<file path="config.mk">
export PLATFORM = ihp-sg13g2
export DESIGN_NAME = alu_operand_collector
export DESIGN_NICKNAME = d
export VERILOG_FILES = /design/src/rtl/alu_pkg.sv /design/src/rtl/alu_wait_timer.sv /design/src/rtl/alu_operand_collector.sv
export SDC_FILE = /design/constraint.sdc
export NUM_CORES = 1
export LEC_CHECK = 0
export ABC_CLOCK_PERIOD_IN_PS = 1900
export BUFFER_PORTS_ARGS = -buffer_cell sg13g2_buf_4
export CAP_MARGIN = 20
export CORE_MARGIN = 24
export CORE_UTILIZATION = 28
export DETAILED_ROUTE_END_ITERATION = 6
export SLEW_MARGIN = 20
export SYNTH_ARGS = -nofsm -noshare
export SYNTH_HDL_FRONTEND = slang
export SYNTH_SLANG_ARGS = --single-unit
</file>
<file path="constraint.sdc">
create_clock -name clk -period 1.9 [get_ports clk]
set_input_delay 0.19 -clock clk [delete_from_list [all_inputs] [get_ports clk]]
set_output_delay 0.19 -clock clk [all_outputs]
set_load 0.01 [all_outputs]
</file>
<file path="src/rtl/alu_pkg.sv">
// Shared ALU definitions: command codes, legality limits, collector states
// and the operand-need classification used by alu_operand_collector.
package alu_pkg;

  localparam int unsigned ALU_TIMEOUT_DEFAULT = 16;
  localparam int unsigned ARITH_CMD_MAX       = 10;
  localparam int unsigned LOGIC_CMD_MAX       = 13;

  typedef enum logic [3:0] {
    ARITH_ADD     = 4'd0,
    ARITH_SUB     = 4'd1,
    ARITH_ADD_CIN = 4'd2,
    ARITH_SUB_CIN = 4'd3,
    ARITH_INC_A   = 4'd4,
    ARITH_DEC_A   = 4'd5,
    ARITH_INC_B   = 4'd6,
    ARITH_DEC_B   = 4'd7,
    ARITH_CMP     = 4'd8,
    ARITH_MUL_INC = 4'd9,
    ARITH_MUL_SHL = 4'd10
  } arith_cmd_e;

  typedef enum logic [3:0] {
    LOGIC_AND    = 4'd0,
    LOGIC_NAND   = 4'd1,
    LOGIC_OR     = 4'd2,
    LOGIC_NOR    = 4'd3,
    LOGIC_XOR    = 4'd4,
    LOGIC_XNOR   = 4'd5,
    LOGIC_NOT_A  = 4'd6,
    LOGIC_NOT_B  = 4'd7,
    LOGIC_SHR1_A = 4'd8,
    LOGIC_SHL1_A = 4'd9,
    LOGIC_SHR1_B = 4'd10,
    LOGIC_SHL1_B = 4'd11,
    LOGIC_ROL    = 4'd12,
    LOGIC_ROR    = 4'd13
  } logic_cmd_e;

  typedef enum logic {
    ST_IDLE = 1'b0,
    ST_WAIT = 1'b1
  } coll_state_e;

  function automatic logic cmd_legal(input logic mode, input int unsigned cmd);
    return mode ? (cmd <= ARITH_CMD_MAX) : (cmd <= LOGIC_CMD_MAX);
  endfunction

  // Operand mask for a legal command: bit0 = A needed, bit1 = B needed.
  function automatic logic [1:0] operand_need(input logic mode, input logic [3:0] cmd);
    logic [1:0] need;
    need = 2'b11;
    if (mode) begin
      if (cmd == ARITH_INC_A || cmd == ARITH_DEC_A)
        need = 2'b01;
      else if (cmd == ARITH_INC_B || cmd == ARITH_DEC_B)
        need = 2'b10;
    end else begin
      if (cmd == LOGIC_NOT_A || cmd == LOGIC_SHR1_A || cmd == LOGIC_SHL1_A)
        need = 2'b01;
      else if (cmd == LOGIC_NOT_B || cmd == LOGIC_SHR1_B || cmd == LOGIC_SHL1_B)
        need = 2'b10;
    end
    return need;
  endfunction

endpackage

</file>
<file path="src/rtl/alu_wait_timer.sv">
// Counts WAIT edges for the operand collector; expired is registered and high
// while the coming enabled edge is the TIMEOUT-th one since clear.
module alu_wait_timer
  import alu_pkg::*;
#(
  parameter int unsigned TIMEOUT = ALU_TIMEOUT_DEFAULT
) (
  input  logic clk,
  input  logic reset,
  input  logic clear,
  input  logic enable,
  output logic expired
);

  localparam int unsigned CW = $clog2(TIMEOUT + 1);

  logic [CW-1:0] count;

  always_ff @(posedge clk or posedge reset) begin
    if (reset) begin
      count   <= '0;
      expired <= 1'b0;
    end else if (clear) begin
      count   <= '0;
      expired <= (TIMEOUT <= 1);
    end else if (enable) begin
      count   <= count + CW'(1);
      expired <= ((count + CW'(1)) == CW'(TIMEOUT - 1));
    end
  end

endmodule

</file>
<file path="src/rtl/alu_operand_collector.sv">
// Collects ALU operands that may arrive on different cycles and issues one
// registered operation pulse. Define ALU_COLLECT_TIMEOUT_EN to bound WAIT.
module alu_operand_collector
  import alu_pkg::*;
#(
  parameter int unsigned N       = 8,
  parameter int unsigned M       = 4,
  parameter int unsigned TIMEOUT = ALU_TIMEOUT_DEFAULT
) (
  input  logic         clk,
  input  logic         reset,
  input  logic         ce,
  input  logic         mode,
  input  logic [M-1:0] cmd,
  input  logic [1:0]   inp_valid,
  input  logic [N-1:0] opa,
  input  logic [N-1:0] opb,
  input  logic         cin,
  output logic         iss_valid,
  output logic         iss_mode,
  output logic [M-1:0] iss_cmd,
  output logic [N-1:0] iss_opa,
  output logic [N-1:0] iss_opb,
  output logic         iss_cin,
  output logic         iss_err,
  output logic         busy
);

  if (TIMEOUT == 0) begin : g_bad_timeout
    $error("alu_operand_collector: TIMEOUT must be at least 1");
  end

  coll_state_e  state;
  logic         h_mode;
  logic [M-1:0] h_cmd;
  logic         h_cin;
  logic [N-1:0] h_opa;
  logic [N-1:0] h_opb;
  logic         h_miss_a;
  logic         tmr_expired;

  logic         legal_c;
  logic [1:0]   need_c;
  logic         issue_c;
  logic         err_c;
  logic         latch_c;
  logic         mode_n_c;
  logic [M-1:0] cmd_n_c;
  logic         cin_n_c;
  logic [N-1:0] opa_n_c;
  logic [N-1:0] opb_n_c;

`ifdef ALU_COLLECT_TIMEOUT_EN
  logic tmr_clear_c;
  logic tmr_enable_c;

  assign tmr_clear_c  = ce && (state == ST_IDLE);
  assign tmr_enable_c = ce && (state == ST_WAIT);

  alu_wait_timer #(
    .TIMEOUT (TIMEOUT)
  ) u_wait_timer (
    .clk     (clk),
    .reset   (reset),
    .clear   (tmr_clear_c),
    .enable  (tmr_enable_c),
    .expired (tmr_expired)
  );
`else
  assign tmr_expired = 1'b0;
`endif

  // Decide this edge's action and the payload it would issue.
  always_comb begin
    legal_c  = cmd_legal(mode, 32'(cmd));
    need_c   = operand_need(mode, 4'(cmd));
    issue_c  = 1'b0;
    err_c    = 1'b0;
    latch_c  = 1'b0;
    mode_n_c = mode;
    cmd_n_c  = cmd;
    cin_n_c  = cin;
    opa_n_c  = opa;
    opb_n_c  = opb;
    case (state)
      ST_IDLE: begin
        if (!legal_c || inp_valid == 2'b00) begin
          issue_c = 1'b1;
          err_c   = 1'b1;
        end else if ((need_c & ~inp_valid) == 2'b00) begin
          issue_c = 1'b1;
        end else begin
          latch_c = 1'b1;
        end
      end
      ST_WAIT: begin
        mode_n_c = h_mode;
        cmd_n_c  = h_cmd;
        cin_n_c  = h_cin;
        opa_n_c  = h_opa;
        opb_n_c  = h_opb;
        if (h_miss_a ? inp_valid[0] : inp_valid[1]) begin
          issue_c = 1'b1;
          if (h_miss_a) opa_n_c = opa;
          else          opb_n_c = opb;
        end else if (tmr_expired) begin
          issue_c = 1'b1;
          err_c   = 1'b1;
        end
      end
      default: ;
    endcase
  end

  // State, held operation and registered issue port.
  always_ff @(posedge clk or posedge reset) begin
    if (reset) begin
      state     <= ST_IDLE;
      busy      <= 1'b0;
      h_mode    <= 1'b0;
      h_cmd     <= '0;
      h_cin     <= 1'b0;
      h_opa     <= '0;
      h_opb     <= '0;
      h_miss_a  <= 1'b0;
      iss_valid <= 1'b0;
      iss_err   <= 1'b0;
      iss_mode  <= 1'b0;
      iss_cmd   <= '0;
      iss_cin   <= 1'b0;
      iss_opa   <= '0;
      iss_opb   <= '0;
    end else begin
      iss_valid <= 1'b0;
      if (ce) begin
        if (issue_c) begin
          iss_valid <= 1'b1;
          iss_err   <= err_c;
          iss_mode  <= mode_n_c;
          iss_cmd   <= cmd_n_c;
          iss_cin   <= cin_n_c;
          iss_opa   <= opa_n_c;
          iss_opb   <= opb_n_c;
          state     <= ST_IDLE;
          busy      <= 1'b0;
        end else if (latch_c) begin
          h_mode   <= mode;
          h_cmd    <= cmd;
          h_cin    <= cin;
          h_opa    <= inp_valid[0] ? opa : '0;
          h_opb    <= inp_valid[1] ? opb : '0;
          h_miss_a <= ~inp_valid[0];
          state    <= ST_WAIT;
          busy     <= 1'b1;
        end
      end
    end
  end

endmodule
</file>
==> impl_results.md, run 1 <==
- Hold WS: 0.1270 ns
- End of the critical path: iss_opb[0]$_DFFE_PP0P_
- CP bufs+invs: 3
- Initial Utilization: 29.15%
- Die Span X: 170.0 um
- Data required time of the worst path: 2.03 ns
- TAP cells: 0
- Final worst-path cycle share: 69.45%
- Dpl hpwl: 6175 um
- Clock root buffer: buf_4
- Largest net degree at the start of global routing: 9
- Seq pwr share: 60.4%
- Total chip power: 3.533 mW
- CP Capture Type: flop
- Netlist cell types: 23
- R2R setup slack: 0.58 ns
- Hold WC Path Type: input pin to flop
- Max IR drop VDD: 7.288 mV
- Most common cell on crit path: buf_1
- TritonCTS clock tree: built
- Metal3 wire length: 3531 um
- Post-Route WL: 7693 um
- Fin. Hold Viols: 0
- Clock share of power: 11.1%
- CORE AREA: 14290 sq um
- Syn Area/Cell: 22.03 sq um
- Num CTS Buffers: 9
- Leak Pwr: 615.2 nW
- Final Core Density: 34.79%
- Drt initial violations: 73
- Max-fanout violation count: 0
- Worst R2R End: iss_opb[0]$_DFFE_PP0P_
- Worst reg2reg path depth: 6
- Via count: 1538
- P_sw: 732.0 uW
- CP startpoint: state$_DFFE_PP0P_
- Die Y: 170.0 um
- Crit path max fanout: 8
- GR peak layer: Metal2
- Total track usage: 3.810%
- Layout area overhead: 19.35%
- Critical-path cell list: buf_1, nor2b_1, a21o_1, buf_2, buf_1, mux2_1
- Metal4 wire length: 20 um
- Clock Latency Late Sink: 0.24 ns
- Metal4 global-route usage: 0%
- Fin crit period: 1.319 ns
- Hold Path Depth: 3
- Metal3 Resource Use GR: 6.329%
- Initial antenna violation count: 0
- Fillers: 902
- Final Non-Filler Cells: 260
- H-tree levels: 3
- Post-Syn Nets: 216
- Ratio of cells with drive above 1 in the final layout: 26.92%
- Max Slew Vio Count: 0
- RSZ-0062 raised after global routing: no
- Worst R2R Start: state$_DFFE_PP0P_
- Outcome: finished clean
- Setup Fix Bufs, Post-CTS: 0
- Sink Count: 48
- Metal2 Use GR: 9.218%
- Setup violators final: 0
- Slew @ Worst Pin: 0.3550 ns
- Fmax: 757.9 MHz
- Max Buffers Root-to-Sink: 2
- Vias per Instance: 5.915
- #FFs+latches synth: 48
- Placed Instances: 251
- Setup TNS: 0 ns
- Register clock-pin slew on the reported worst setup and hold paths: 0.05 ns
- Metal2 wire length: 4141 um
- Die area: 28880 sq um
- # diodes: 0
- Power Dens Cells: 710.9 nW/um^2
- Num rows: 31
- Vias in the first global route: 1738
- Gr ovfl total: 0
- Comb pwr share: 28.5%
- Critical Path Start Type: flop
- CP Class: flop to flop
- Antenna-violating nets left: 0
- RePlAce Congestion: 0.4993
- Routed wire length per instance: 29.59 um
- Worst slew margin: 85.84%
- Crit path max-delay cell type: dfrbpq_1
- First drt pass iteration count: 4
- # resized after CTS: 0
- Crit path DAT: 1.44 ns
- Max_cap viols: 0
- Post-CTS Hold Buffers: 0
- Clock Skew: 0.005826 ns
- Post-synthesis instance area: 4164 sq um
- Switching part of the total: 20.72%
- Largest delay share family, worst path: buffers and inverters
- WP depth: 6
- Fin nets: 289
- Sequential area share after synthesis: 56.47%
- Internal power component: 2.800 mW
- Synth Warn #: 1
- Slowest stage delay, CP: 0.24 ns
- I/O pin count: 52
- First-pass GRT wire length: 11800 um
- DRC: 0
- Syn Inst Count: 189
- PortBufs: 51
-- synth_stat cells, drive strengths merged --
library cell  count  area, sq um
dfrbpq           48         2351
mux2             48        883.6
nand2            18        130.6
o21ai            15        136.1
inv              14        78.02
buf              12        235.9
a22oi             8        86.79
and2              5        45.36
nor2b             5        45.36
a21o              3        38.10
nand2b            3        27.22
a21oi             2        18.14
a221oi            2        29.03
nor2              2        14.52
or2               2        18.14
and3              1        12.70
nand3b            1        12.70
-- sequential cells by signal, indices dropped and copies added (netlist names), 4 cells and up --
signal and count:
iss_opb 8, h_opa 8, iss_cmd 4, h_cmd 4
h_opb 8, iss_opa 8
-- logic make-up (layout without fill, tap and decap cells) --
logic type / count (synthesis) / after routing / synth area share, %
AOI/OAI and AO/OA: 30 / 30 / 7.401
and+or+nand+nor: 37 / 37 / 7.364
muxes: 48 / 48 / 21.22
buffers and inverters: 26 / 97 / 7.539
DFF: 48 / 48 / 56.47
-- power groups by stage --
stage | Sequential [mW] | Clock, mW | Combinational (mW)
after floorplan | 2.15 | 0 | 0.637
after global placement | 2.15 | 0 | 1.02
after detailed placement | 2.16 | 0 | 1.03
after CTS | 2.14 | 0.403 | 1.03
after global routing | 2.18 | 0.440 | 1.11
final | 2.13 | 0.392 | 1.01
-- cells in the final DEF, fill, tap and decap left out, drive strengths merged --
master,synthesis,layout
buf,12,83
dfrbpq,48,48
mux2,48,48
nand2,18,18
o21ai,15,15
inv,14,14
a22oi,8,8
nor2b,5,5
and2,5,5
nand2b,3,3
a21o,3,3
nor2,2,2
a221oi,2,2
a21oi,2,2
or2,2,2
nand3b,1,1
and3,1,1
-- tightest hold or removal path, stage by stage --
cell and delay [ns]:
buf_4 0.06, nand2_1 0.04, o21ai_1 0.05
-- worst min path at each step --
stage	start	endpoint	slack [ns]
after CTS	opb[4]	h_opb[4]$_DFFE_PP0P_	0.11
after floorplan	h_opb[0]$_DFFE_PP0P_	h_opb[0]$_DFFE_PP0P_	0.26
final	opb[6]	h_opb[6]$_DFFE_PP0P_	0.13
after global placement	h_opb[6]$_DFFE_PP0P_	h_opb[6]$_DFFE_PP0P_	0.27
after global routing	opb[6]	h_opb[6]$_DFFE_PP0P_	0.10
after detailed placement	h_opb[1]$_DFFE_PP0P_	h_opb[1]$_DFFE_PP0P_	0.28
-- stage by stage --
stage	instance area, sq um	setup slack (ns)
4_1_cts	4970	0.5544
2_1_floorplan	4164	0.6632
3_5_place_dp	4839	0.3293
5_1_grt	4970	0.4703
6_report	4970	0.5805
3_3_place_gp	4839	0.3712
-- layout make-up --
| cell class | instances | area, sq um | area share [%] |
|---|---|---|---|
| inverters | 14 | 78.02 | 1.570 |
| flip-flops and latches | 48 | 2351 | 47.32 |
| repair buffers | 74 | 910.8 | 18.33 |
| multi-input cells | 115 | 1499 | 30.16 |
| clock buffers | 9 | 130.6 | 2.629 |
-- per-layer routing --
| metal | vias to the layer above | share of wire, % |
|---|---|---|
| Metal1 | 831 | - |
| Metal2 | 699 | 54 |
| Metal3 | 8 | 46 |
| Metal4 | 0 | 0.26 |
| Metal5 | - | 0 |
No activity file was read; power rests on OpenSTA's default activity.
==> inputs of run 2 (changes only) <==
Settings changed: ABC_CLOCK_PERIOD_IN_PS 1900 to 1240.
Clock period 1.9 ns to 1.24 ns, I/O delays scaled along.
==> run 2 against run 1 <==
  * Non-clock buffer count grew 9
  * Wire length grew 1.5%
  * Critical path depth shrank 1
  * Clock skew shrank 0.00092 ns
  * Sequential power grew 53%
  * Setup slack lost 0.45 ns
  * Power grew 55%
  * Maximum frequency grew 19%
  * Critical path type unchanged
  * Largest cell class unchanged
  * Highest routed layer unchanged
==> impl_results.md, run 2 (synthesized netlist as in run 1, its figures left out) <==
- Fin. Hold Viols: 0
- Clock Skew: 0.004903 ns
- Setup violators final: 0
- CP Capture Type: flop
- Hold path startpoint: opb[1]
- Dpl hpwl: 6326 um
- RePlAce Congestion: 0.4985
- Vias in the first global route: 1733
- CP Class: flop to flop
- Fmax: 900.8 MHz
- R2R setup slack: 0.13 ns
- Register clock-pin slew on the reported worst setup and hold paths: 0.05 ns
- Data required time of the worst path: 1.36 ns
- DRC: 0
- TAP cells: 0
- Crit path DAT: 1.23 ns
- Commonest non-fill, non-tap cell in the layout: buf_4
- Clock share of power: 11.1%
- Setup TNS: 0 ns
- Leak Pwr: 611.0 nW
- Worst R2R Start: state$_DFFE_PP0P_
- Seq pwr share: 59.6%
- Hold WC Path Type: input pin to flop
- Layout area overhead: 23.14%
- Max_cap viols: 0
- I/O pin count: 52
- P_sw: 1.131 mW
- Slew @ Worst Pin: 0.3128 ns
- Power Dens Cells: 1066 nW/um^2
- Critical Path Start Type: flop
- First drt pass iteration count: 4
- Most frequent cells in the layout: buf_4 (61), dfrbpq_1 (48), mux2_1 (41), buf_1 (22), nand2_1 (18)
- # diodes: 0
- Post-Place Setup Slack: -0.06767 ns
- Max Slew Vio Count: 0
- Clock root buffer: buf_4
- Die Y: 170.0 um
- Final Core Density: 35.89%
- Drt initial violations: 79
- CP startpoint: state$_DFFE_PP0P_
- Max Buffers Root-to-Sink: 2
- Fin worst setup slack: 0.1299 ns
- Gr ovfl total: 0
- Vias per Instance: 5.665
- Largest net degree at the start of global routing: 9
- Antenna-violating nets left: 0
- Total chip power: 5.468 mW
- Post-Route WL: 7807 um
- Ratio of cells with drive above 1 in the final layout: 29.00%
- Routed wire length per instance: 29.02 um
- Outcome: finished clean
- Total track usage: 3.834%
- Clock Latency Late Sink: 0.23 ns
- Setup Fix Bufs, Post-CTS: 0
- Max-fanout violation count: 0
- Crit path max fanout: 7
- Hold WS: 0.06374 ns
- Die area: 28880 sq um
- Worst slew margin: 87.53%
- H-tree levels: 3
- Die Span X: 170.0 um
- Internal power component: 4.337 mW
- Sink Count: 48
- Switching part of the total: 20.68%
- Fillers: 888
- Initial Utilization: 29.15%
- Comb pwr share: 29.3%
- Via count: 1524
- Max IR drop VDD: 10.41 mV
- CORE AREA: 14290 sq um
- Final worst-path cycle share: 89.52%
- RSZ-0062 raised after global routing: no
- First-pass GRT wire length: 11910 um
- Post-CTS Hold Buffers: 0
- TritonCTS clock tree: built
- Initial antenna violation count: 0
- Num CTS Buffers: 9
- PortBufs: 51
- Fin crit period: 1.110 ns
- # resized after CTS: 0
- Fin nets: 298
- Num rows: 31
## run 2: path summary, 6_finish.rpt
path,end,cells after the start
max,iss_opa[5]$_DFFE_PP0P_,5
min,h_opb[1]$_DFFE_PP0P_,3
max reg2reg,iss_opa[5]$_DFFE_PP0P_,5
min reg2reg,h_opb[4]$_DFFE_PP0P_,2
max in group asynchronous,h_opa[2]$_DFFE_PP0P_,4
min in group asynchronous,h_opb[0]$_DFFE_PP0P_,2
## run 2: cell type report
cell class | count | area [sq um] | share of cell area, %
Clock buffer | 9 | 130.6 | 2.548
Timing Repair Buffer | 83 | 1069 | 20.84
Inverter | 14 | 78.02 | 1.522
Multi-Input combinational cell | 115 | 1499 | 29.23
Sequential cell | 48 | 2351 | 45.86
## run 2: power by group through the flow
stage | Clock (mW) | Sequential [mW] | Combinational [mW]
after floorplan | 0 | 3.30 | 0.975
final | 0.607 | 3.26 | 1.60
after detailed placement | 0 | 3.30 | 1.64
after global routing | 0.683 | 3.32 | 1.76
after CTS | 0.624 | 3.27 | 1.65
after global placement | 0 | 3.29 | 1.63
## run 2: metal layers
layer	vias up	wire length (um)	track usage, %
Metal1	849	-	-
Metal2	665	4351	9.750
Metal3	10	3429	6.001
Metal4	0	26	0
Metal5	-	0	0
## run 2: per-stage QoR
step / instances / instance area [sq um]
4_1_cts: 269 / 5127
6_report: 269 / 5127
5_1_grt: 269 / 5127
3_5_place_dp: 260 / 4997
2_1_floorplan: 189 / 4164
3_3_place_gp: 260 / 4997
## run 2: critical path, cell delays in order, from the launching register on
cell	delay (ns)
dfrbpq_1	0.26
o21ai_1	0.09
o21ai_1	0.11
a21o_1	0.17
buf_1	0.16
mux2_2	0.20
